### src/rtl/msg_scroll_ctrl_if.sv
// Message-scroller bus: append port, scroll control and the registered display window.
interface msg_scroll_ctrl_if #(
    parameter int unsigned DEPTH = 16
);
    localparam int unsigned CW = $clog2(DEPTH) + 1;

    logic          wr_valid;
    logic [5:0]    wr_data;
    logic          wr_ready;
    logic          start;
    logic          loop;
    logic          clear;
    logic          busy;
    logic          done;
    logic [CW-1:0] count;
    logic [4:0]    hex2;
    logic [4:0]    hex1;
    logic [4:0]    hex0;
    logic [2:0]    dp_out;
    logic [2:0]    en_out;

    modport master (
        output wr_valid, wr_data, start, loop, clear,
        input  wr_ready, busy, done, count, hex2, hex1, hex0, dp_out, en_out
    );

    modport slave (
        input  wr_valid, wr_data, start, loop, clear,
        output wr_ready, busy, done, count, hex2, hex1, hex0, dp_out, en_out
    );
endinterface

### src/rtl/msg_scroll_ctrl.sv
// Scrolls a stored glyph message right-to-left across three seven-segment digits.
module msg_scroll_ctrl #(
    parameter int unsigned DEPTH    = 16,
    parameter int unsigned STEP_DIV = 12_500_000
) (
    input logic              clk,
    input logic              reset_n,
    msg_scroll_ctrl_if.slave bus
);
    localparam int unsigned AW = $clog2(DEPTH);
    localparam int unsigned CW = AW + 1;
    // Window position reaches count+2, i.e. up to DEPTH+2.
    localparam int unsigned PW = AW + 2;
    localparam int unsigned SW = $clog2(STEP_DIV);

    localparam logic [4:0]    Blank   = 5'b10010;
    localparam logic [SW-1:0] LastPre = SW'(STEP_DIV - 1);

    typedef enum logic [0:0] {StIdle, StScroll} state_e;

    state_e         state_q, state_d;
    logic [CW-1:0]  count_q, count_d;
    logic [PW-1:0]  p_q, p_d;
    logic [SW-1:0]  presc_q, presc_d;
    logic [5:0]     mem [DEPTH];

    logic [2:0][4:0] hex_q, hex_d;
    logic [2:0]      dp_q, dp_d;
    logic [2:0]      en_q, en_d;
    logic            busy_q, busy_d;
    logic            done_q, done_d;

    logic wr_ready;
    logic wr_acc;
    logic tick;
    logic at_end;

    assign wr_ready = (state_q == StIdle) && (count_q < CW'(DEPTH)) && !bus.clear;
    assign wr_acc   = bus.wr_valid && wr_ready;
    assign tick     = (presc_q == LastPre);
    assign at_end   = (p_q == ({1'b0, count_q} + PW'(2)));

    // State register.
    always_ff @(posedge clk or negedge reset_n) begin
        if (!reset_n) begin
            state_q <= StIdle;
        end else begin
            state_q <= state_d;
        end
    end

    // Next-state, buffer fill level, window position and prescaler.
    always_comb begin
        state_d = state_q;
        count_d = count_q;
        p_d     = p_q;
        presc_d = presc_q;
        done_d  = 1'b0;
        if (bus.clear) begin
            state_d = StIdle;
            count_d = '0;
            p_d     = '0;
            presc_d = '0;
        end else begin
            unique case (state_q)
                StIdle: begin
                    if (wr_acc) begin
                        count_d = count_q + CW'(1);
                    end
                    // Gate on the pre-write count; a same-cycle write still joins the scroll.
                    if (bus.start && (count_q != '0)) begin
                        state_d = StScroll;
                        p_d     = '0;
                        presc_d = '0;
                    end
                end
                StScroll: begin
                    presc_d = tick ? '0 : presc_q + SW'(1);
                    if (tick) begin
                        if (!at_end) begin
                            p_d = p_q + PW'(1);
                        end else begin
                            p_d = '0;
                            if (!bus.loop) begin
                                state_d = StIdle;
                                done_d  = 1'b1;
                            end
                        end
                    end
                end
                default: state_d = StIdle;
            endcase
        end
    end

    // Window for the next position so display and position change on the same edge.
    always_comb begin
        logic [PW-1:0] idx;
        logic [5:0]    entry;
        idx    = '0;
        entry  = '0;
        hex_d  = {3{Blank}};
        dp_d   = '0;
        en_d   = '0;
        busy_d = (state_d == StScroll);
        for (int k = 0; k < 3; k++) begin
            idx = p_d - PW'(k);
            if ((state_d == StScroll) && (p_d >= PW'(k)) && (idx < {1'b0, count_d})) begin
                entry    = mem[idx[AW-1:0]];
                hex_d[k] = entry[4:0];
                dp_d[k]  = entry[5];
                en_d[k]  = 1'b1;
            end
        end
    end

    // Datapath and registered outputs.
    always_ff @(posedge clk or negedge reset_n) begin
        if (!reset_n) begin
            count_q <= '0;
            p_q     <= '0;
            presc_q <= '0;
            hex_q   <= {3{Blank}};
            dp_q    <= '0;
            en_q    <= '0;
            busy_q  <= 1'b0;
            done_q  <= 1'b0;
        end else begin
            count_q <= count_d;
            p_q     <= p_d;
            presc_q <= presc_d;
            hex_q   <= hex_d;
            dp_q    <= dp_d;
            en_q    <= en_d;
            busy_q  <= busy_d;
            done_q  <= done_d;
        end
    end

    // Message buffer; contents are don't-care until written, so no reset.
    always_ff @(posedge clk) begin
        if (wr_acc) begin
            mem[count_q[AW-1:0]] <= bus.wr_data;
        end
    end

    assign bus.wr_ready = wr_ready;
    assign bus.busy     = busy_q;
    assign bus.done     = done_q;
    assign bus.count    = count_q;
    assign bus.hex2     = hex_q[2];
    assign bus.hex1     = hex_q[1];
    assign bus.hex0     = hex_q[0];
    assign bus.dp_out   = dp_q;
    assign bus.en_out   = en_q;
endmodule

### src/flat_wrapper.sv
// flat-port wrapper written by rule: the top's interface ports become plain ports
module msg_scroll_ctrl_flat 
#(
    parameter int unsigned DEPTH    = 16,
    parameter int unsigned STEP_DIV = 12_500_000
)
  (clk, reset_n, bus_wr_valid, bus_wr_data, bus_start, bus_loop, bus_clear, bus_wr_ready, bus_busy, bus_done, bus_count, bus_hex2, bus_hex1, bus_hex0, bus_dp_out, bus_en_out);
  msg_scroll_ctrl_if #(.DEPTH(DEPTH)) bus_i ();
  input logic clk;
  input logic reset_n;
  input wire logic [$bits(bus_i.wr_valid)-1:0] bus_wr_valid;
  input wire logic [$bits(bus_i.wr_data)-1:0] bus_wr_data;
  input wire logic [$bits(bus_i.start)-1:0] bus_start;
  input wire logic [$bits(bus_i.loop)-1:0] bus_loop;
  input wire logic [$bits(bus_i.clear)-1:0] bus_clear;
  output wire logic [$bits(bus_i.wr_ready)-1:0] bus_wr_ready;
  output wire logic [$bits(bus_i.busy)-1:0] bus_busy;
  output wire logic [$bits(bus_i.done)-1:0] bus_done;
  output wire logic [$bits(bus_i.count)-1:0] bus_count;
  output wire logic [$bits(bus_i.hex2)-1:0] bus_hex2;
  output wire logic [$bits(bus_i.hex1)-1:0] bus_hex1;
  output wire logic [$bits(bus_i.hex0)-1:0] bus_hex0;
  output wire logic [$bits(bus_i.dp_out)-1:0] bus_dp_out;
  output wire logic [$bits(bus_i.en_out)-1:0] bus_en_out;
  assign bus_i.wr_valid = bus_wr_valid;
  assign bus_i.wr_data = bus_wr_data;
  assign bus_i.start = bus_start;
  assign bus_i.loop = bus_loop;
  assign bus_i.clear = bus_clear;
  assign bus_wr_ready = bus_i.wr_ready;
  assign bus_busy = bus_i.busy;
  assign bus_done = bus_i.done;
  assign bus_count = bus_i.count;
  assign bus_hex2 = bus_i.hex2;
  assign bus_hex1 = bus_i.hex1;
  assign bus_hex0 = bus_i.hex0;
  assign bus_dp_out = bus_i.dp_out;
  assign bus_en_out = bus_i.en_out;
  msg_scroll_ctrl #(.DEPTH(DEPTH), .STEP_DIV(STEP_DIV)) u_core (.clk(clk), .reset_n(reset_n), .bus(bus_i));
endmodule
### config.mk
export PLATFORM = ihp-sg13g2
export DESIGN_NAME = msg_scroll_ctrl_flat
export DESIGN_NICKNAME = d
export VERILOG_FILES = /design/src/rtl/msg_scroll_ctrl_if.sv /design/src/rtl/msg_scroll_ctrl.sv /design/src/flat_wrapper.sv
export SDC_FILE = /design/constraint.sdc
export NUM_CORES = 1
export LEC_CHECK = 0
export ABC_AREA = 1
export BUFFER_PORTS_ARGS = -buffer_cell sg13g2_buf_4
export CAP_MARGIN = 25
export CORE_AREA = 20 20 157 296
export CTS_BUF_LIST = sg13g2_buf_8 sg13g2_buf_16
export CTS_CLUSTER_SIZE = 5
export DETAILED_ROUTE_END_ITERATION = 6
export DIE_AREA = 0 0 177 316
export PLACE_DENSITY = 0.59
export SLEW_MARGIN = 20
export SYNTH_ARGS = -nofsm -noshare
export SYNTH_HDL_FRONTEND = slang
export SYNTH_SLANG_ARGS = --single-unit
### constraint.sdc
create_clock -name clk -period 2.2 [get_ports clk]
set_clock_uncertainty 0.15 [all_clocks]
set_input_delay 0.22 -clock clk [delete_from_list [all_inputs] [get_ports clk]]
set_output_delay 0.22 -clock clk [all_outputs]
set_load 0.1 [all_outputs]
### ihp-sg13g2_excerpts/config.mk
# From ihp-sg13g2/config.mk (excerpt)
# The design's config.mk overrides what is set with ?=.
export DONT_USE_CELLS += \
sg13g2_lgcp_1 \
sg13g2_sighold \
sg13g2_slgcp_1 \
sg13g2_dfrbp_2
export CORE_MARGIN ?= 17.5
export PLACE_DENSITY ?= 0.65
export MIN_ROUTING_LAYER    ?= Metal2
export MAX_ROUTING_LAYER    ?= Metal5
### ihp-sg13g2_excerpts/tech.lef
# From ihp-sg13g2/lef/sg13g2_tech.lef (excerpt)
LAYER Metal2
  TYPE ROUTING ;
  DIRECTION VERTICAL ;
  PITCH 0.48 ;
  WIDTH 0.20 ;
END Metal2
LAYER Metal3
  TYPE ROUTING ;
  DIRECTION HORIZONTAL ;
  PITCH 0.42 ;
  WIDTH 0.20 ;
END Metal3
LAYER Metal4
  TYPE ROUTING ;
  DIRECTION VERTICAL ;
  PITCH 0.48 ;
  WIDTH 0.20 ;
END Metal4
LAYER Metal5
  TYPE ROUTING ;
  DIRECTION HORIZONTAL ;
  PITCH 0.42 ;
  WIDTH 0.20 ;
END Metal5
# From ihp-sg13g2/lef/sg13g2_stdcell.lef (excerpt)
SITE CoreSite
  CLASS CORE ;
  SIZE 0.48 BY 3.78 ;
END CoreSite
### ihp-sg13g2_excerpts/setRC.tcl
# From ihp-sg13g2/setRC.tcl (excerpt)
# Resistance in kohm and capacitance in pF, per um of wire. Final timing uses extracted values instead.
set_layer_rc -layer Metal2 -resistance 2.53519E-03 -capacitance 1.69121E-04
set_layer_rc -layer Metal3 -resistance 1.54329E-03 -capacitance 1.82832E-04
set_layer_rc -layer Metal4 -resistance 6.31424E-04 -capacitance 1.66454E-04
set_layer_rc -layer Metal5 -resistance 6.84051E-04 -capacitance 8.57431E-05
set_wire_rc -signal -resistance 2.07259E-03 -capacitance 1.73072E-04
set_wire_rc -clock -resistance 2.48603E-03 -capacitance 1.44812E-04
### ihp-sg13g2_excerpts/cells.lib
/* Parts of the Liberty data used for synthesis and timing (excerpt, values as in the source).
   Cells: for some kinds of gate, the type with the most instances after synthesis of run 1. It also
   covers part of the worst setup path after layout of run 1. Some of that path's arcs have their
   delay table, with only the index points near the path's slews and loads. Of an arc's conditions,
   only those that set its delay on the path are kept. Further tables are examples, with their first
   few index points only. Other cells, attributes and tables are omitted. */
/* ihp-sg13g2/lib/sg13g2_stdcell_typ_1p20V_25C.lib */
library (sg13g2_stdcell_typ_1p20V_25C) {
  delay_model : table_lookup;
  capacitive_load_unit (1,pf);
  leakage_power_unit : "1pW";
  time_unit : "1ns";
  voltage_unit : "1V";
  nom_temperature : 25;
  nom_voltage : 1.2;
  operating_conditions (sg13g2_stdcell_typ_1p20V_25C) {
    process : 1;
    temperature : 25;
    voltage : 1.2;
  }
  lu_table_template (TIMING_DELAY_7x7ds1) {
    variable_1 : input_net_transition;
    variable_2 : total_output_net_capacitance;
  }
  power_lut_template (passive_POWER_7x1ds1) {
    variable_1 : input_transition_time;
  }
  cell (sg13g2_buf_2) {
    area : 9.072;
    pin (X) {
      direction : "output";
      function : "A";
      max_capacitance : 0.6;
      timing () {
        related_pin : "A";
        timing_sense : positive_unate;
        timing_type : combinational;
        cell_rise (TIMING_DELAY_7x7ds1) {
          index_1 ("0.0186, 0.0966");
          index_2 ("0.001, 0.0468, 0.078");
          values ( \
            "0.0560683, 0.126202, 0.169967", \
            "0.0935084, 0.164723, 0.20844" \
          );
        }
      }
    }
    pin (A) {
      direction : "input";
      capacitance : 0.00261926;
    }
  }
  cell (sg13g2_dfrbpq_1) {
    area : 48.9888;
    cell_leakage_power : 510.516;
    pin (Q) {
      direction : "output";
      function : "IQ";
      max_capacitance : 0.3;
    }
    pin (CLK) {
      direction : "input";
      capacitance : 0.00276968;
      internal_power () {
        rise_power (passive_POWER_7x1ds1) {
          index_1 ("0.0186, 0.0966, 0.174");
          values ( \
            "0.0110468, 0.0106605, 0.0106869" \
          );
        }
      }
    }
    pin (D) {
      direction : "input";
      capacitance : 0.00141962;
    }
    pin (RESET_B) {
      direction : "input";
      capacitance : 0.00508666;
    }
    ff (IQ,IQN) {
      clear : "RESET_B'";
      clocked_on : "CLK";
      next_state : "D";
    }
  }
  cell (sg13g2_dfrbpq_2) {
    area : 50.8032;
    pin (Q) {
      direction : "output";
      function : "IQ";
      max_capacitance : 0.6;
      timing () {
        related_pin : "CLK";
        timing_sense : non_unate;
        timing_type : rising_edge;
        cell_fall (TIMING_DELAY_7x7ds1) {
          index_1 ("0.0186, 0.0966");
          index_2 ("0.001, 0.0468, 0.078");
          values ( \
            "0.166796, 0.229169, 0.264228", \
            "0.204373, 0.266674, 0.301771" \
          );
        }
      }
    }
    pin (CLK) {
      direction : "input";
      capacitance : 0.00277906;
    }
    pin (D) {
      direction : "input";
      capacitance : 0.00142328;
    }
    pin (RESET_B) {
      direction : "input";
      capacitance : 0.00513072;
    }
    ff (IQ,IQN) {
      clear : "RESET_B'";
      clocked_on : "CLK";
      next_state : "D";
    }
  }
  cell (sg13g2_inv_1) {
    area : 5.4432;
    cell_leakage_power : 63.0032;
    pin (Y) {
      direction : "output";
      function : "!(A)";
      max_capacitance : 0.3;
    }
    pin (A) {
      direction : "input";
      capacitance : 0.00286745;
    }
  }
  cell (sg13g2_nand2_1) {
    area : 7.2576;
    cell_leakage_power : 81.2456;
    pin (Y) {
      direction : "output";
      function : "!(A*B)";
      max_capacitance : 0.3;
      timing () {
        related_pin : "B";
        timing_sense : negative_unate;
        timing_type : combinational;
        cell_fall (TIMING_DELAY_7x7ds1) {
          index_1 ("0.0186, 0.0966");
          index_2 ("0.001, 0.0234");
          values ( \
            "0.0350609, 0.128175", \
            "0.0596944, 0.16506" \
          );
        }
      }
    }
    pin (A) {
      direction : "input";
      capacitance : 0.00288593;
    }
    pin (B) {
      direction : "input";
      capacitance : 0.00297812;
    }
  }
  cell (sg13g2_nand3_1) {
    area : 9.072;
    pin (Y) {
      direction : "output";
      function : "!(A*B*C)";
      max_capacitance : 0.3;
      timing () {
        related_pin : "A";
        timing_sense : negative_unate;
        timing_type : combinational;
        cell_fall (TIMING_DELAY_7x7ds1) {
          index_1 ("0.0186, 0.0966");
          index_2 ("0.001, 0.0234");
          values ( \
            "0.0439296, 0.180243", \
            "0.0694206, 0.217081" \
          );
        }
      }
    }
    pin (A) {
      direction : "input";
      capacitance : 0.00287977;
    }
    pin (B) {
      direction : "input";
      capacitance : 0.00300949;
    }
    pin (C) {
      direction : "input";
      capacitance : 0.00297917;
    }
  }
  cell (sg13g2_nor2_1) {
    area : 7.2576;
    pin (Y) {
      direction : "output";
      function : "!(A+B)";
      max_capacitance : 0.3;
      timing () {
        related_pin : "B";
        timing_sense : negative_unate;
        timing_type : combinational;
        cell_rise (TIMING_DELAY_7x7ds1) {
          index_1 ("0.0186, 0.0966, 0.174");
          index_2 ("0.001, 0.0234, 0.039");
          values ( \
            "0.0354437, 0.167884, 0.257977", \
            "0.0583183, 0.203188, 0.293381", \
            "0.0706742, 0.236449, 0.327929" \
          );
        }
      }
    }
    pin (A) {
      direction : "input";
      capacitance : 0.00304068;
    }
    pin (B) {
      direction : "input";
      capacitance : 0.00291906;
    }
  }
  cell (sg13g2_o21ai_1) {
    area : 9.072;
    cell_leakage_power : 126.64;
    pin (Y) {
      direction : "output";
      function : "!((A1+A2)*B1)";
      max_capacitance : 0.3;
      timing () {
        related_pin : "B1";
        timing_sense : negative_unate;
        timing_type : combinational;
        when : "(!A1 * A2)";
        cell_rise (TIMING_DELAY_7x7ds1) {
          index_1 ("0.0186, 0.0966");
          index_2 ("0.001, 0.0234, 0.039");
          values ( \
            "0.0262113, 0.103863, 0.156151", \
            "0.049992, 0.147256, 0.200681" \
          );
        }
      }
    }
    pin (A1) {
      direction : "input";
      capacitance : 0.00337155;
    }
    pin (A2) {
      direction : "input";
      capacitance : 0.0033406;
    }
    pin (B1) {
      direction : "input";
      capacitance : 0.00320963;
    }
  }
}
Word level (Yosys, flattened, before mapping)
Memories as Yosys holds them, arrays and structs flattened.
Index checks and enable logic that the tools add are counted.

storage, ports and cells
  bits of input ports = 12
  bits in read-only memories = 0
  bits in latches = 0
  memories = 1
  bits in writable memories = 96
  bits in registers = 58

memories
  memory      words  bits a word  rd ports  clocked after Yosys merged registers in  write ports  RTL line               source
  u_core.mem  16     6            3         0                                        1            msg_scroll_ctrl.sv:25  logic [5:0] mem [DEPTH];

operators by class
  eq/ne operators = 3
  multiplexer cells = 34
  order comparisons = 6
  shift-type cells = 0
  $add $sub $neg = 6
  bitwise operators = 1
  $mul = 0
  reductions and logical operators = 11
  div/mod/pow operators = 0

operator list
  cell                                                                    count
  24-bit 2-to-1 mux                                                       3
  24-bit case mux with 2 select lines                                     1
  5-bit 2-to-1 mux                                                        6
  24-bit by 1-bit adder with 24-bit output (second input constant)        1
  24-bit == test (second input constant)                                  1
  6-bit 2-to-1 mux                                                        4
  6-bit by 5-bit < comparator with 1-bit output                           3
  1-bit 2-to-1 mux                                                        18
  6-bit case mux with 2 select lines                                      1
  1-bit logical AND                                                       9
  5-bit by 2-bit adder with 6-bit output (second input constant)          1
  6-bit by 1-bit adder with 6-bit output (second input constant)          1
  6-bit == test                                                           1
  6-bit by 1-bit >= comparator with 1-bit output (second input constant)  1
  6-bit by 2-bit >= comparator with 1-bit output (second input constant)  1
  6-bit by 1-bit subtractor with 6-bit output (second input constant)     1
  6-bit by 2-bit subtractor with 6-bit output (second input constant)     1
  5-bit by 1-bit adder with 5-bit output (second input constant)          1
  5-bit < comparator (second input constant)                              1
  5-bit nonzero test                                                      1
  3-bit inequality test (second input constant)                           1
  1-bit case mux with 2 select lines                                      1
  1-bit zero test                                                         1
  1-bit inverter                                                          1

Longest topological paths before layout
Gate-level depths: netlist of run 1.

  depth after elaboration = 10
  depth in mapped cells = 22
  depth with buffers taken out = 19

Worst setup path after synthesis of run 1
OpenSTA, ideal clock, no wires.

  kind = register to register
  from = register u_core.count_q[4] (netlist: u_core.bus.count[4])
  to = register u_core.hex_q, in the netlist u_core.bus.hex0[1]
  required time = 1.927 ns
  library setup time = 0.123 ns
  data arrival time = 2.682 ns
  path slack = -0.755 ns
  path buffers = 2
  cell stages (with the launch flop) = 14
  period minus slack after synthesis = 2.955 ns
  path through = dfrbpq_1 -> buf_4 -> nor3_1 -> nand2_1 -> buf_2 -> nor3_1 -> nand2_2 -> o21ai_1 -> inv_1 -> a22oi_1 -> nand2_1 -> nand3_1 -> nand2_1 -> nor2_1

on the way
  word-level cells in the longest chain between the ends = 10
  elaborated cells on any way between the ends = 26

RTL lines
  what                                           RTL line                source
  from (decl)                                    msg_scroll_ctrl.sv:22   logic [CW-1:0] count_q, count_d;
  from (signal assigned)                         msg_scroll_ctrl.sv:129  count_q <= count_d;
  5-bit < comparator                             msg_scroll_ctrl.sv:38   assign wr_ready = (state_q == StIdle) && (count_q < CW'(DEPTH)) && !bus.clear;
  1-bit logical AND (2 in series)                msg_scroll_ctrl.sv:38
  via bus_wr_ready                               flat_wrapper.sv:16      output wire logic [$bits(bus_i.wr_ready)-1:0] bus_wr_ready;
  1-bit logical AND                              msg_scroll_ctrl.sv:39   assign wr_acc = bus.wr_valid && wr_ready;
  5-bit 2-to-1 mux                               msg_scroll_ctrl.sv:67   if (wr_acc) begin
  5-bit 2-to-1 mux                               msg_scroll_ctrl.sv:65   unique case (state_q)
  5-bit 2-to-1 mux                               msg_scroll_ctrl.sv:59   if (bus.clear) begin
  via u_core.count_d[3]                          msg_scroll_ctrl.sv:22
  6-bit by 5-bit < comparator with 1-bit output  msg_scroll_ctrl.sv:108  if ((state_d == StScroll) && (p_d >= PW'(k)) && (idx < {1'b0, count_d})) begin
  1-bit logical AND                              msg_scroll_ctrl.sv:108
  5-bit 2-to-1 mux                               msg_scroll_ctrl.sv:108
  to (signal assigned)                           msg_scroll_ctrl.sv:123  hex_q <= {3{Blank}};
  to (decl)                                      msg_scroll_ctrl.sv:27   logic [2:0][4:0] hex_q, hex_d;

The timed path passes the listed nets, and every way through them passes these cells.
A chain may end at the register's enable or synchronous reset.

Cells and area after synthesis of run 1, for the excerpt's cell types
instances and area
  library cell      count  total area (µm²)
  nand2_1           412    2990.1
  o21ai_1           160    1451.5
  dfrbpq_1          154    7544.3
  inv_1             109    593.3
  nor2_1            95     689.5
  nand3_1           67     607.8
  buf_2             28     254.0
  other types (25)  274    2793.5
  all cells         1299   16924.0

Cell delays on the worst setup path of the routed design of run 1
With extracted wires. A load is pins plus wire; the timer also models wire resistance, so a delay can differ from the table's value at that load.

start of the path
  kind = register to register
  clock arrival at the launching flip-flop = 0.3776 ns

arcs
  library cell  pins      edge in and out  input wire delay (ns)  slew at the input (ns)  output load (pF)  arc delay (ns)
  dfrbpq_2      CLK -> Q  rise -> fall     0.0000                 0.0282                  0.0381            0.2216
  buf_1         A -> X    fall -> fall     0.0004                 0.0709                  0.0064            0.0881
  nor2_2        A -> Y    fall -> rise     0.0000                 0.0303                  0.0076            0.0630
  nand3_1       A -> Y    rise -> fall     0.0000                 0.0566                  0.0059            0.0872
  nand2_1       A -> Y    fall -> rise     0.0001                 0.0763                  0.0039            0.0488
  nand2_1       A -> Y    rise -> fall     0.0000                 0.0371                  0.0117            0.0825
  nor2_2        B -> Y    fall -> rise     0.0001                 0.0788                  0.0164            0.1009
  buf_2         A -> X    rise -> rise     0.0003                 0.0904                  0.0228            0.1243
  nand2_1       A -> Y    rise -> fall     0.0004                 0.0578                  0.0124            0.0942
  nor2b_1       B_N -> Y  fall -> fall     0.0001                 0.0871                  0.0094            0.1088
  buf_1         A -> X    fall -> fall     0.0001                 0.0438                  0.0037            0.0700
  nor2_1        B -> Y    fall -> rise     0.0000                 0.0224                  0.0058            0.0648
  buf_4         A -> X    rise -> rise     0.0001                 0.0638                  0.0264            0.1159
  buf_4         A -> X    rise -> rise     0.0004                 0.0433                  0.0556            0.1277
  buf_2         A -> X    rise -> rise     0.0023                 0.0703                  0.0330            0.1297
  nand2_1       A -> Y    rise -> fall     0.0011                 0.0771                  0.0088            0.0849
  o21ai_1       B1 -> Y   fall -> rise     0.0002                 0.0686                  0.0066            0.0642
  nand2_1       A -> Y    rise -> fall     0.0001                 0.1012                  0.0038            0.0680
  nand3_1       B -> Y    fall -> rise     0.0000                 0.0479                  0.0038            0.0484
  nand2_1       B -> Y    rise -> fall     0.0000                 0.0407                  0.0049            0.0590
  nor2b_1       B_N -> Y  fall -> fall     0.0001                 0.0526                  0.0044            0.0818

end of the path
  data arrival time = 2.3169 ns
  required time = 2.3134 ns
  path slack = -0.0035 ns

==> results of run 1 <==
-- cells in the mapped netlist (2+ instances only) --
library cell | count | area share, %
a21oi_1 | 58 | 3.1
a21oi_2 | 3 | 0.26
a221oi_1 | 2 | 0.17
a22oi_1 | 19 | 1.2
and2_1 | 2 | 0.11
buf_1 | 34 | 1.5
buf_2 | 28 | 1.5
buf_4 | 11 | 0.94
buf_8 | 3 | 0.42
dfrbpq_1 | 154 | 45
inv_1 | 109 | 3.5
inv_2 | 9 | 0.39
mux2_1 | 2 | 0.21
nand2_1 | 412 | 18
nand2_2 | 19 | 1.2
nand2b_1 | 10 | 0.54
nand3_1 | 67 | 3.6
nand3b_1 | 2 | 0.15
nand4_1 | 13 | 0.84
nor2_1 | 95 | 4.1
nor2_2 | 16 | 1.0
nor2b_1 | 29 | 1.6
nor3_1 | 20 | 1.1
nor4_1 | 2 | 0.13
o21ai_1 | 160 | 8.6
xnor2_1 | 9 | 0.77
xor2_1 | 6 | 0.51
-- logic make-up after synthesis --
family | Yosys count | share of synthesized area, %
AO/OA/AOI/OAI | 243 | 13.4
XOR/XNOR | 15 | 1.29
buffers and inverters | 194 | 8.21
flip-flops | 154 | 44.6
multiplexers | 2 | 0.214
other | 1 | 0.0429
AND/OR/NAND/NOR | 690 | 32.3
-- metal layers --
| metal | wire, um | global-route usage [%] | up-vias |
|---|---|---|---|
| Metal5 | 12 | 0 | - |
| Metal2 | 26200 | 33.7 | 4634 |
| Metal3 | 14900 | 12.5 | 482 |
| Metal4 | 4980 | 1.38 | 2 |
| Metal1 | - | - | 4973 |
-- placed cells by master, fill, tap and decap left out, types with 10 or more instances in the layout --
| master | netlist | final |
|---|---|---|
| nand2_1 | 412 | 386 |
| nand2b_1 | 10 | 10 |
| buf_2 | 28 | 42 |
| buf_1 | 34 | 189 |
| inv_1 | 109 | 113 |
| a21oi_1 | 58 | 53 |
| nand2_2 | 19 | 45 |
| o21ai_1 | 160 | 160 |
| nor2_2 | 16 | 30 |
| tiehi | 1 | 96 |
| buf_4 | 11 | 54 |
| nor3_1 | 20 | 17 |
| nand3_1 | 67 | 67 |
| nor2_1 | 95 | 81 |
| dfrbpq_1 | 154 | 146 |
| a22oi_1 | 19 | 19 |
| nor2b_1 | 29 | 27 |
| buf_16 | 0 | 17 |
| nand4_1 | 13 | 13 |
| buf_8 | 3 | 55 |
-- worst max-delay path, cell delays in order, from the launching register on --
cell	delay [ns]
dfrbpq_2	0.22
buf_1	0.09
nor2_2	0.06
nand3_1	0.09
nand2_1	0.05
nand2_1	0.08
nor2_2	0.10
buf_2	0.12
nand2_1	0.09
nor2b_1	0.11
buf_1	0.07
nor2_1	0.06
buf_4	0.12
buf_4	0.13
buf_2	0.13
nand2_1	0.08
o21ai_1	0.06
nand2_1	0.07
nand3_1	0.05
nand2_1	0.06
nor2b_1	0.08
-- power groups by stage --
stage / clock network, mW / logic, mW / registers [mW]
after floorplan: 0 / 0.308 / 4.13
after global placement: 0 / 0.507 / 4.12
after detailed placement: 0 / 0.515 / 4.12
after CTS: 3.17 / 0.527 / 4.09
after global routing: 3.30 / 0.614 / 4.11
final: 3.16 / 0.545 / 4.09
-- metrics by stage --
step | setup slack (ns) | power [mW] | setup TNS, ns
after floorplan | 0.00180 | 4.44 | 0
after global placement | -0.105 | 4.63 | -0.488
after detailed placement | -0.0956 | 4.64 | -0.361
after CTS | 0.000905 | 7.80 | 0
after global routing | -0.149 | 8.02 | -2.12
final | -0.00354 | 7.79 | -0.00354
-- flip-flops by register name, indices dropped and copies added (netlist names) --
signal and count:
u_core.state_q 1, u_core.bus.done 1, u_core.bus.hex2 5, u_core.bus.hex1 5, u_core.mem 96, u_core.bus.count 5, u_core.presc_q 24, u_core.bus.en_out 3
u_core.p_q 6, u_core.bus.dp_out 3, u_core.bus.hex0 5
-- final timing paths --
path | startpoint | to | slack [ns] | cells past startpoint
max in group asynchronous | reset_n | u_core.bus.hex2[0] | 0.99 | 4
min in group asynchronous | reset_n | u_core.state_q | 0.29 | 2
hold reg to reg | u_core.mem[3][3] | u_core.mem[3][3] | 0.14 | 2
hold / removal | bus_wr_data[2] | u_core.mem[2][2] | 0.04 | 3
setup / recovery | u_core.bus.count[1] | u_core.bus.hex1[3] | -0.004 | 20
setup reg to reg | u_core.bus.count[1] | u_core.bus.hex1[3] | -0.004 | 20
-- repair_timing --
action                                  4_1_cts  5_1_grt
hold endpoints to repair                     14        0
setup buffers                                 3       20
pin swaps                                     3       46
endpoints found under the setup margin       20       24
gates cloned                                  0        0
resized for setup                            12       73
hold buffers                                  6        0
-- area by class of cell --
class                      instances  area, um^2  area share (%)
timing repair buffer             314        3200            14.6
sequential                       154        7560            34.5
clock inverter                     7        38.1           0.174
clock buffer                      49        1500            6.88
inverter                         118         675            3.09
tie                               96         697            3.18
multi-input combinational        950        8210            37.5
==> flow_metrics.tcl, run 1 <==
set metrics [dict create \
    status "finished, violations left" \
    failed_checks "fanout limit, setup timing" \
    synthesis.area_um2 16900 \
    viasPerCell 5.98 \
    power.share.sequential_pct 52.5 \
    switching_share_pct 18.3 \
    period_needed_ns 2.20 \
    antenna_found_initial 0 \
    grt_pass1_vias 9163 \
    cts_tree "built" \
    maxSlewViolCount 0 \
    p_clk_share_pct 40.5 \
    core_region_area_um2 37200 \
    grt_max_degree 17 \
    yosys_warnings 1 \
    insertion_delay_ns 0.38 \
    hold_class "input port to register" \
    die_w_um 177 \
    grt.overflow.total 0 \
    drtAntennaViolNets 0 \
    path_max_fanout 8 \
    synth-main-ff-cell "dfrbpq_1" \
    io_pins 41 \
    drt_iter0_markers 850 \
    crit_arrival_ns 2.32 \
    worst_slew_margin_rel_pct 84.3 \
    htree_levels 5 \
    drc 0 \
    power.leakage_nw 1070 \
    grt_pass1_wl_um 67500 \
    fin_util_pct 58.8 \
    vias 10100 \
    hpwl_um 37500 \
    drv_fanout 1 \
    path_class "register to register" \
    final.fill_count 2166 \
    end_kind "register" \
    wl_um 46000 \
    worst_pin_slew_ns 0.394 \
    synth_cells 1299 \
    clock.fmax_mhz 454 \
    dr.pass1.iters 5 \
    start_util_pct 45.5 \
    hold_viol_final 0 \
    die_area_um2 55900 \
    area_growth_pct 29.3 \
    maxCapViolCount 0 \
    cts_buffers 49 \
    finish.instance_area_um2 21900 \
    p_switching_mw 1.42 \
    hold_ws_ns 0.0366 \
    setup_viol 1 \
    gp_congestion 0.500 \
    finalCritPeriodShare_pct 100 \
    portBuffers 40 \
    synth.distinct_cells 32 \
    dp_cells 1604 \
    postSynthAreaPerCell_um2 13.0 \
    cp.required_ns 2.31 \
    ys_ff_latch 154 \
    vdd_drop_max_mv 14.1 \
    cts_root_buf "buf_8" \
    die_h_um 316 \
    setup_ws_ns -0.00354 \
    detail_route.wl_per_cell_um 27.3 \
    tap-cell-count 0 \
    ys_seq_area_share_pct 44.6 \
    floorplan.rows 72 \
    diodes 0 \
    instances_no_fill 1688 \
    cts.sinks 154 \
    place_area_um2 19700 \
    pwr_density_cell_nw_per_um2 356 \
    clockBufferDepth 3 \
    p_int_mw 6.37 \
    p_comb_share_pct 7.0 \
    rsz0062_at_grt "yes" \
    gr-usage-all-layers_pct 11.2 \
    startpoint_type "register" \
    drive_gt1_share_pct 16.5 \
    fin_nets 1695 \
    path_clk_slew_ns 0.03 \
]
Power figures use the tool's default switching activity.
==> run 2: changes to the inputs <==
--- a/config.mk
+++ b/config.mk
@@ -8,12 +8,12 @@
 export ABC_AREA = 1
 export BUFFER_PORTS_ARGS = -buffer_cell sg13g2_buf_4
 export CAP_MARGIN = 25
-export CORE_AREA = 20 20 157 296
+export CORE_AREA = 20 20 152 285
 export CTS_BUF_LIST = sg13g2_buf_8 sg13g2_buf_16
 export CTS_CLUSTER_SIZE = 5
 export DETAILED_ROUTE_END_ITERATION = 6
-export DIE_AREA = 0 0 177 316
-export PLACE_DENSITY = 0.59
+export DIE_AREA = 0 0 172 305
+export PLACE_DENSITY = 0.72
 export SLEW_MARGIN = 20
 export SYNTH_ARGS = -nofsm -noshare
 export SYNTH_HDL_FRONTEND = slang
==> flow_metrics.tcl, run 2 (synthesis results as in run 1) <==
set metrics [dict create \
    status "finished, violations left" \
    failed_checks "fanout limit" \
    drv_fanout 1 \
    grt_pass1_vias 9145 \
    diodes 0 \
    fin_nets 1690 \
    setup_ws_ns 0.0159 \
    hold_ws_ns 0.0322 \
    tap-cell-count 0 \
    start_util_pct 49.3 \
    path_max_fanout 7 \
    grt_pass1_wl_um 63300 \
    htree_levels 5 \
    die_area_um2 52500 \
    path_class "register to register" \
    startpoint_type "register" \
    crit_slowest_cell "dfrbpq_2" \
    cts_buffers 49 \
    vias 10200 \
    clockBufferDepth 3 \
    cts_tree "built" \
    setup_viol 0 \
    die_w_um 172 \
    drc 0 \
    period_needed_ns 2.18 \
    drive_gt1_share_pct 18.7 \
    setup-tns-final_ns 0 \
    finalCritPeriodShare_pct 99.3 \
    dp_cells 1565 \
    hold_class "input port to register" \
    cpLargestDelayFamily "simple AND/OR/NAND/NOR gates" \
    crit_buf_inv 6 \
    cp.required_ns 2.30 \
    grt_max_degree 17 \
    drt_iter0_markers 764 \
    crit_arrival_ns 2.28 \
    path_clk_slew_ns 0.03 \
    rsz0062_at_grt "yes" \
    insertion_delay_ns 0.38 \
    wl_um 42800 \
    hold_viol_final 0 \
    cts_root_buf "buf_8" \
    r2r_slack_ns 0.02 \
    clock.fmax_mhz 458 \
    viasPerCell 6.08 \
    worst_slew_margin_rel_pct 85.7 \
    end_kind "register" \
    layout_commonest_cell "nand2_1" \
    area_growth_pct 31.3 \
    worst_pin_slew_ns 0.359 \
    cts.sinks 154 \
    layout_common_cells "377 x nand2_1, 171 x buf_1, 160 x o21ai_1" \
    grt.overflow.total 0 \
    dr.pass1.iters 6 \
    io_pins 41 \
    die_h_um 305 \
    core_region_area_um2 34300 \
    fin_util_pct 64.8 \
    pre_cts_slack_ns -0.176 \
    gr-usage-all-layers_pct 10.9 \
    portBuffers 40 \
    drtAntennaViolNets 0 \
    antenna_found_initial 0 \
    power.leakage_nw 897 \
    maxCapViolCount 0 \
    maxSlewViolCount 0 \
    path_cells "buf_1 -> inv_2 -> nand2_2 -> nand3_1 -> nand2_1 -> nand2_1 -> nor2_2 -> buf_1 -> nand2_2 -> nand2_2 -> nor2_2 -> nor2b_2 -> nor2_2 -> buf_8 -> buf_1 -> nand2b_1 -> nand2_1 -> nand2_1 -> nand3_1 -> buf_4 -> nand2_2 -> nor2b_1" \
    hpwl_um 34100 \
    pwr_density_cell_nw_per_um2 350 \
    crit_path_max_incr_delay_ns 0.23 \
    instances_no_fill 1682 \
    floorplan.rows 69 \
    largest_reg_flops 96 \
    detail_route.wl_per_cell_um 25.5 \
    vdd_drop_max_mv 5.08 \
    gp_congestion 0.498 \
]
-- run 2: metal layers --
layer   track usage (%)  wire length, um  up-vias
Metal5                0                7        -
Metal3             12.4            14000      620
Metal1                -                -     4970
Metal2             30.6            22400     4626
Metal4             2.59             6440        6
-- run 2: repair_timing --
action | CTS | global route
gates resized for setup | 11 | 122
setup buffers | 9 | 49
pin swaps | 6 | 48
hold buffers | 8 | 0
hold endpoints to repair | 16 | 0
endpoints found under the setup margin | 8 | 27
-- run 2: cell type report --
class,instances,area (um^2)
Fill cell,1799,12100
Multi-Input combinational cell,950,8250
Sequential cell,154,7570
Timing Repair Buffer,309,3490
Clock buffer,49,1500
Tie cell,96,697
Inverter,118,688
Clock inverter,6,32.7
-- run 2: final timing paths --
check	startpoint	end	cells past startpoint
max	u_core.bus.count[1]	u_core.bus.dp_out[1]	22
min	bus_clear	u_core.bus.done	3
max reg2reg	u_core.bus.count[1]	u_core.bus.dp_out[1]	22
min reg2reg	u_core.mem[9][2]	u_core.mem[9][2]	2
max in group asynchronous	reset_n	u_core.bus.en_out[1]	4
min in group asynchronous	reset_n	u_core.presc_q[8]	2
-- run 2: worst min-delay path, delay by kind of cell --
family | cells | cell delay [ns]
simple gates | 1 | 0.07
buf+inv | 2 | 0.22
-- run 2: per-stage QoR --
| stage | power, mW | area [um^2] |
|---|---|---|
| 4_1_cts | 7.77 | 21300 |
| 5_1_grt | 8.01 | 22200 |
| 3_5_place_dp | 4.63 | 19500 |
| 6_report | 7.78 | 22200 |
| 3_3_place_gp | 4.62 | 19500 |
| 2_1_floorplan | 4.44 | 17600 |
-- run 2: report_power, final --
part	total [mW]	switching, mW	internal (mW)
registers	4.10	0.0744	4.02
logic	0.545	0.361	0.184
clock network	3.14	0.975	2.16
==> run 3: changes to the inputs <==
--- a/config.mk
+++ b/config.mk
@@ -8,12 +8,14 @@
 export ABC_AREA = 1
 export BUFFER_PORTS_ARGS = -buffer_cell sg13g2_buf_4
 export CAP_MARGIN = 25
-export CORE_AREA = 20 20 152 285
+export CELL_PAD_IN_SITES_DETAIL_PLACEMENT = 1
+export CELL_PAD_IN_SITES_GLOBAL_PLACEMENT = 1
+export CORE_AREA = 20 20 154 290
 export CTS_BUF_LIST = sg13g2_buf_8 sg13g2_buf_16
 export CTS_CLUSTER_SIZE = 5
 export DETAILED_ROUTE_END_ITERATION = 6
-export DIE_AREA = 0 0 172 305
-export PLACE_DENSITY = 0.72
+export DIE_AREA = 0 0 174 310
+export PLACE_DENSITY = 0.86
 export SLEW_MARGIN = 20
 export SYNTH_ARGS = -nofsm -noshare
 export SYNTH_HDL_FRONTEND = slang
==> flow_metrics.tcl, run 3 (synthesis results as in run 1) <==
set metrics [dict create \
    grt.overflow.total 0 \
    setup_ws_ns -0.457 \
    die_w_um 174 \
    finalCritPeriodShare_pct 121 \
    vdd_drop_max_mv 9.43 \
    io_pins 41 \
    use_metal2_pct 41.2 \
    failed_checks "fanout limit, setup timing" \
    htree_levels 5 \
    crit_path_max_incr_delay_ns 0.21 \
    cts_buffers 49 \
    crit_slowest_cell "dfrbpq_1" \
    detail_route.wl_per_cell_um 39.0 \
    hold_class "input port to register" \
    final.fill_count 2492 \
    period_needed_ns 2.66 \
    use_metal3_pct 14.8 \
    hpwl_um 41300 \
    hold_viol_final 0 \
    setup-tns-final_ns -9.13 \
    grt.busiest_layer "Metal2" \
    worst_pin_slew_ns 0.393 \
    grt_pass1_wl_um 86000 \
    vias 12300 \
    drv_fanout 1 \
    dr.pass1.iters 5 \
    pwr_density_cell_nw_per_um2 354 \
    layout_commonest_cell "nand2_1" \
    path_max_fanout 5 \
    viasPerCell 7.00 \
    setup_viol 29 \
    wl_um 68400 \
    core_region_area_um2 35300 \
    status "finished, violations left" \
    rsz0062_at_grt "yes" \
    drtAntennaViolNets 0 \
    drive_gt1_share_pct 21.1 \
    grt_max_degree 17 \
    die_h_um 310 \
    drc 0 \
    r2r_slack_ns -0.46 \
    power.total_mw 8.05 \
    pre_cts_slack_ns -0.336 \
    die_area_um2 53900 \
    fin_nets 1760 \
    drt_iter0_markers 1464 \
    start_util_pct 47.9 \
    cts_tree "built" \
    diodes 0 \
    clock.fmax_mhz 376 \
    dp_cells 1630 \
    area_growth_pct 34.4 \
    worst_slew_margin_rel_pct 84.3 \
    crit_arrival_ns 2.76 \
    power.leakage_nw 715 \
    cp.required_ns 2.30 \
    path_class "register to register" \
    cts_root_buf "buf_8" \
    grt_util_metal4_pct 6.45 \
    gp_congestion 0.542 \
    layout_common_cells "370 x nand2_1, 209 x buf_1, 160 x o21ai_1" \
    clockBufferDepth 3 \
    hold_depth 3 \
    cts.sinks 154 \
    gr-usage-all-layers_pct 14.6 \
    startpoint_type "register" \
    floorplan.rows 70 \
    instances_no_fill 1752 \
    antenna_found_initial 0 \
    end_kind "register" \
    largest_reg_flops 96 \
    reg2regPathDepth 21 \
    grt_pass1_vias 11000 \
    path_cells "nand2_1 -> nor2_2 -> buf_4 -> nand3_1 -> nor2_2 -> buf_2 -> a21oi_2 -> nand2_2 -> buf_1 -> nand3_1 -> buf_4 -> nand2_2 -> buf_8 -> nand3_1 -> nand2_1 -> nand3_1 -> buf_4 -> nand2_2 -> nand2_2 -> buf_8 -> nor2b_1" \
    insertion_delay_ns 0.39 \
    maxCapViolCount 0 \
    tap-cell-count 0 \
    maxSlewViolCount 0 \
    path_clk_slew_ns 0.03 \
    portBuffers 40 \
]
[run 3: report_power, final]
part	switching, mW	internal [mW]
Clock	1.11	2.17
Combinational	0.454	0.199
Sequential	0.0959	4.02
Total	1.66	6.39
[run 3: cell type report]
class | count | area [um^2] | share of cell area, %
Inverter | 118 | 682 | 3.00
Clock inverter | 6 | 32.7 | 0.144
Clock buffer | 49 | 1500 | 6.61
Timing Repair Buffer | 379 | 3920 | 17.2
Tie cell | 96 | 697 | 3.06
Multi-Input combinational cell | 950 | 8350 | 36.7
Sequential cell | 154 | 7570 | 33.3
[run 3: worst max-delay path, delay by kind of cell, from the launching register on]
family	cells	cell delay, ns
compound gates	1	0.10
buf+inv	7	0.80
simple gates	13	1.24
flops	1	0.21
[run 3: through the flow]
stage | utilization (%) | hold slack, ns | cell area [um^2]
floorplan | - | 0.118 | 17600
global route | 64.4 | 0.0338 | 22700
finish | 64.4 | 0.0540 | 22700
detailed placement | 56.6 | 0.134 | 20000
CTS | 62.4 | 0.00548 | 22000
global placement | 56.6 | 0.129 | 20000
[run 3: path summary, 6_finish.rpt]
kind,startpoint,endpoint
worst min-delay path,bus_wr_data[5],u_core.mem[2][5]
worst min register to register,u_core.mem[9][4],u_core.mem[9][4]
worst max register to register,u_core.presc_q[21],u_core.bus.hex1[2]
max in group asynchronous,reset_n,u_core.bus.en_out[1]
worst max-delay path,u_core.presc_q[21],u_core.bus.hex1[2]
min in group asynchronous,reset_n,u_core.presc_q[3]
[run 3: per-layer routing]
layer / routed length [um] / share of wire, % / up-vias
Metal1: - / - / 5097
Metal2: 32800 / 48 / 5890
Metal3: 19700 / 29 / 1245
Metal4: 15800 / 23 / 37
Metal5: 89 / 0.13 / -
[run 3: repair_timing]
item,in CTS,in global routing
setup buffers,28,43
hold buffers,5,0
resized for setup,43,116
pin swaps,20,52
endpoints found under the hold margin,12,0
endpoints found under the setup margin,21,26
cloned,0,0
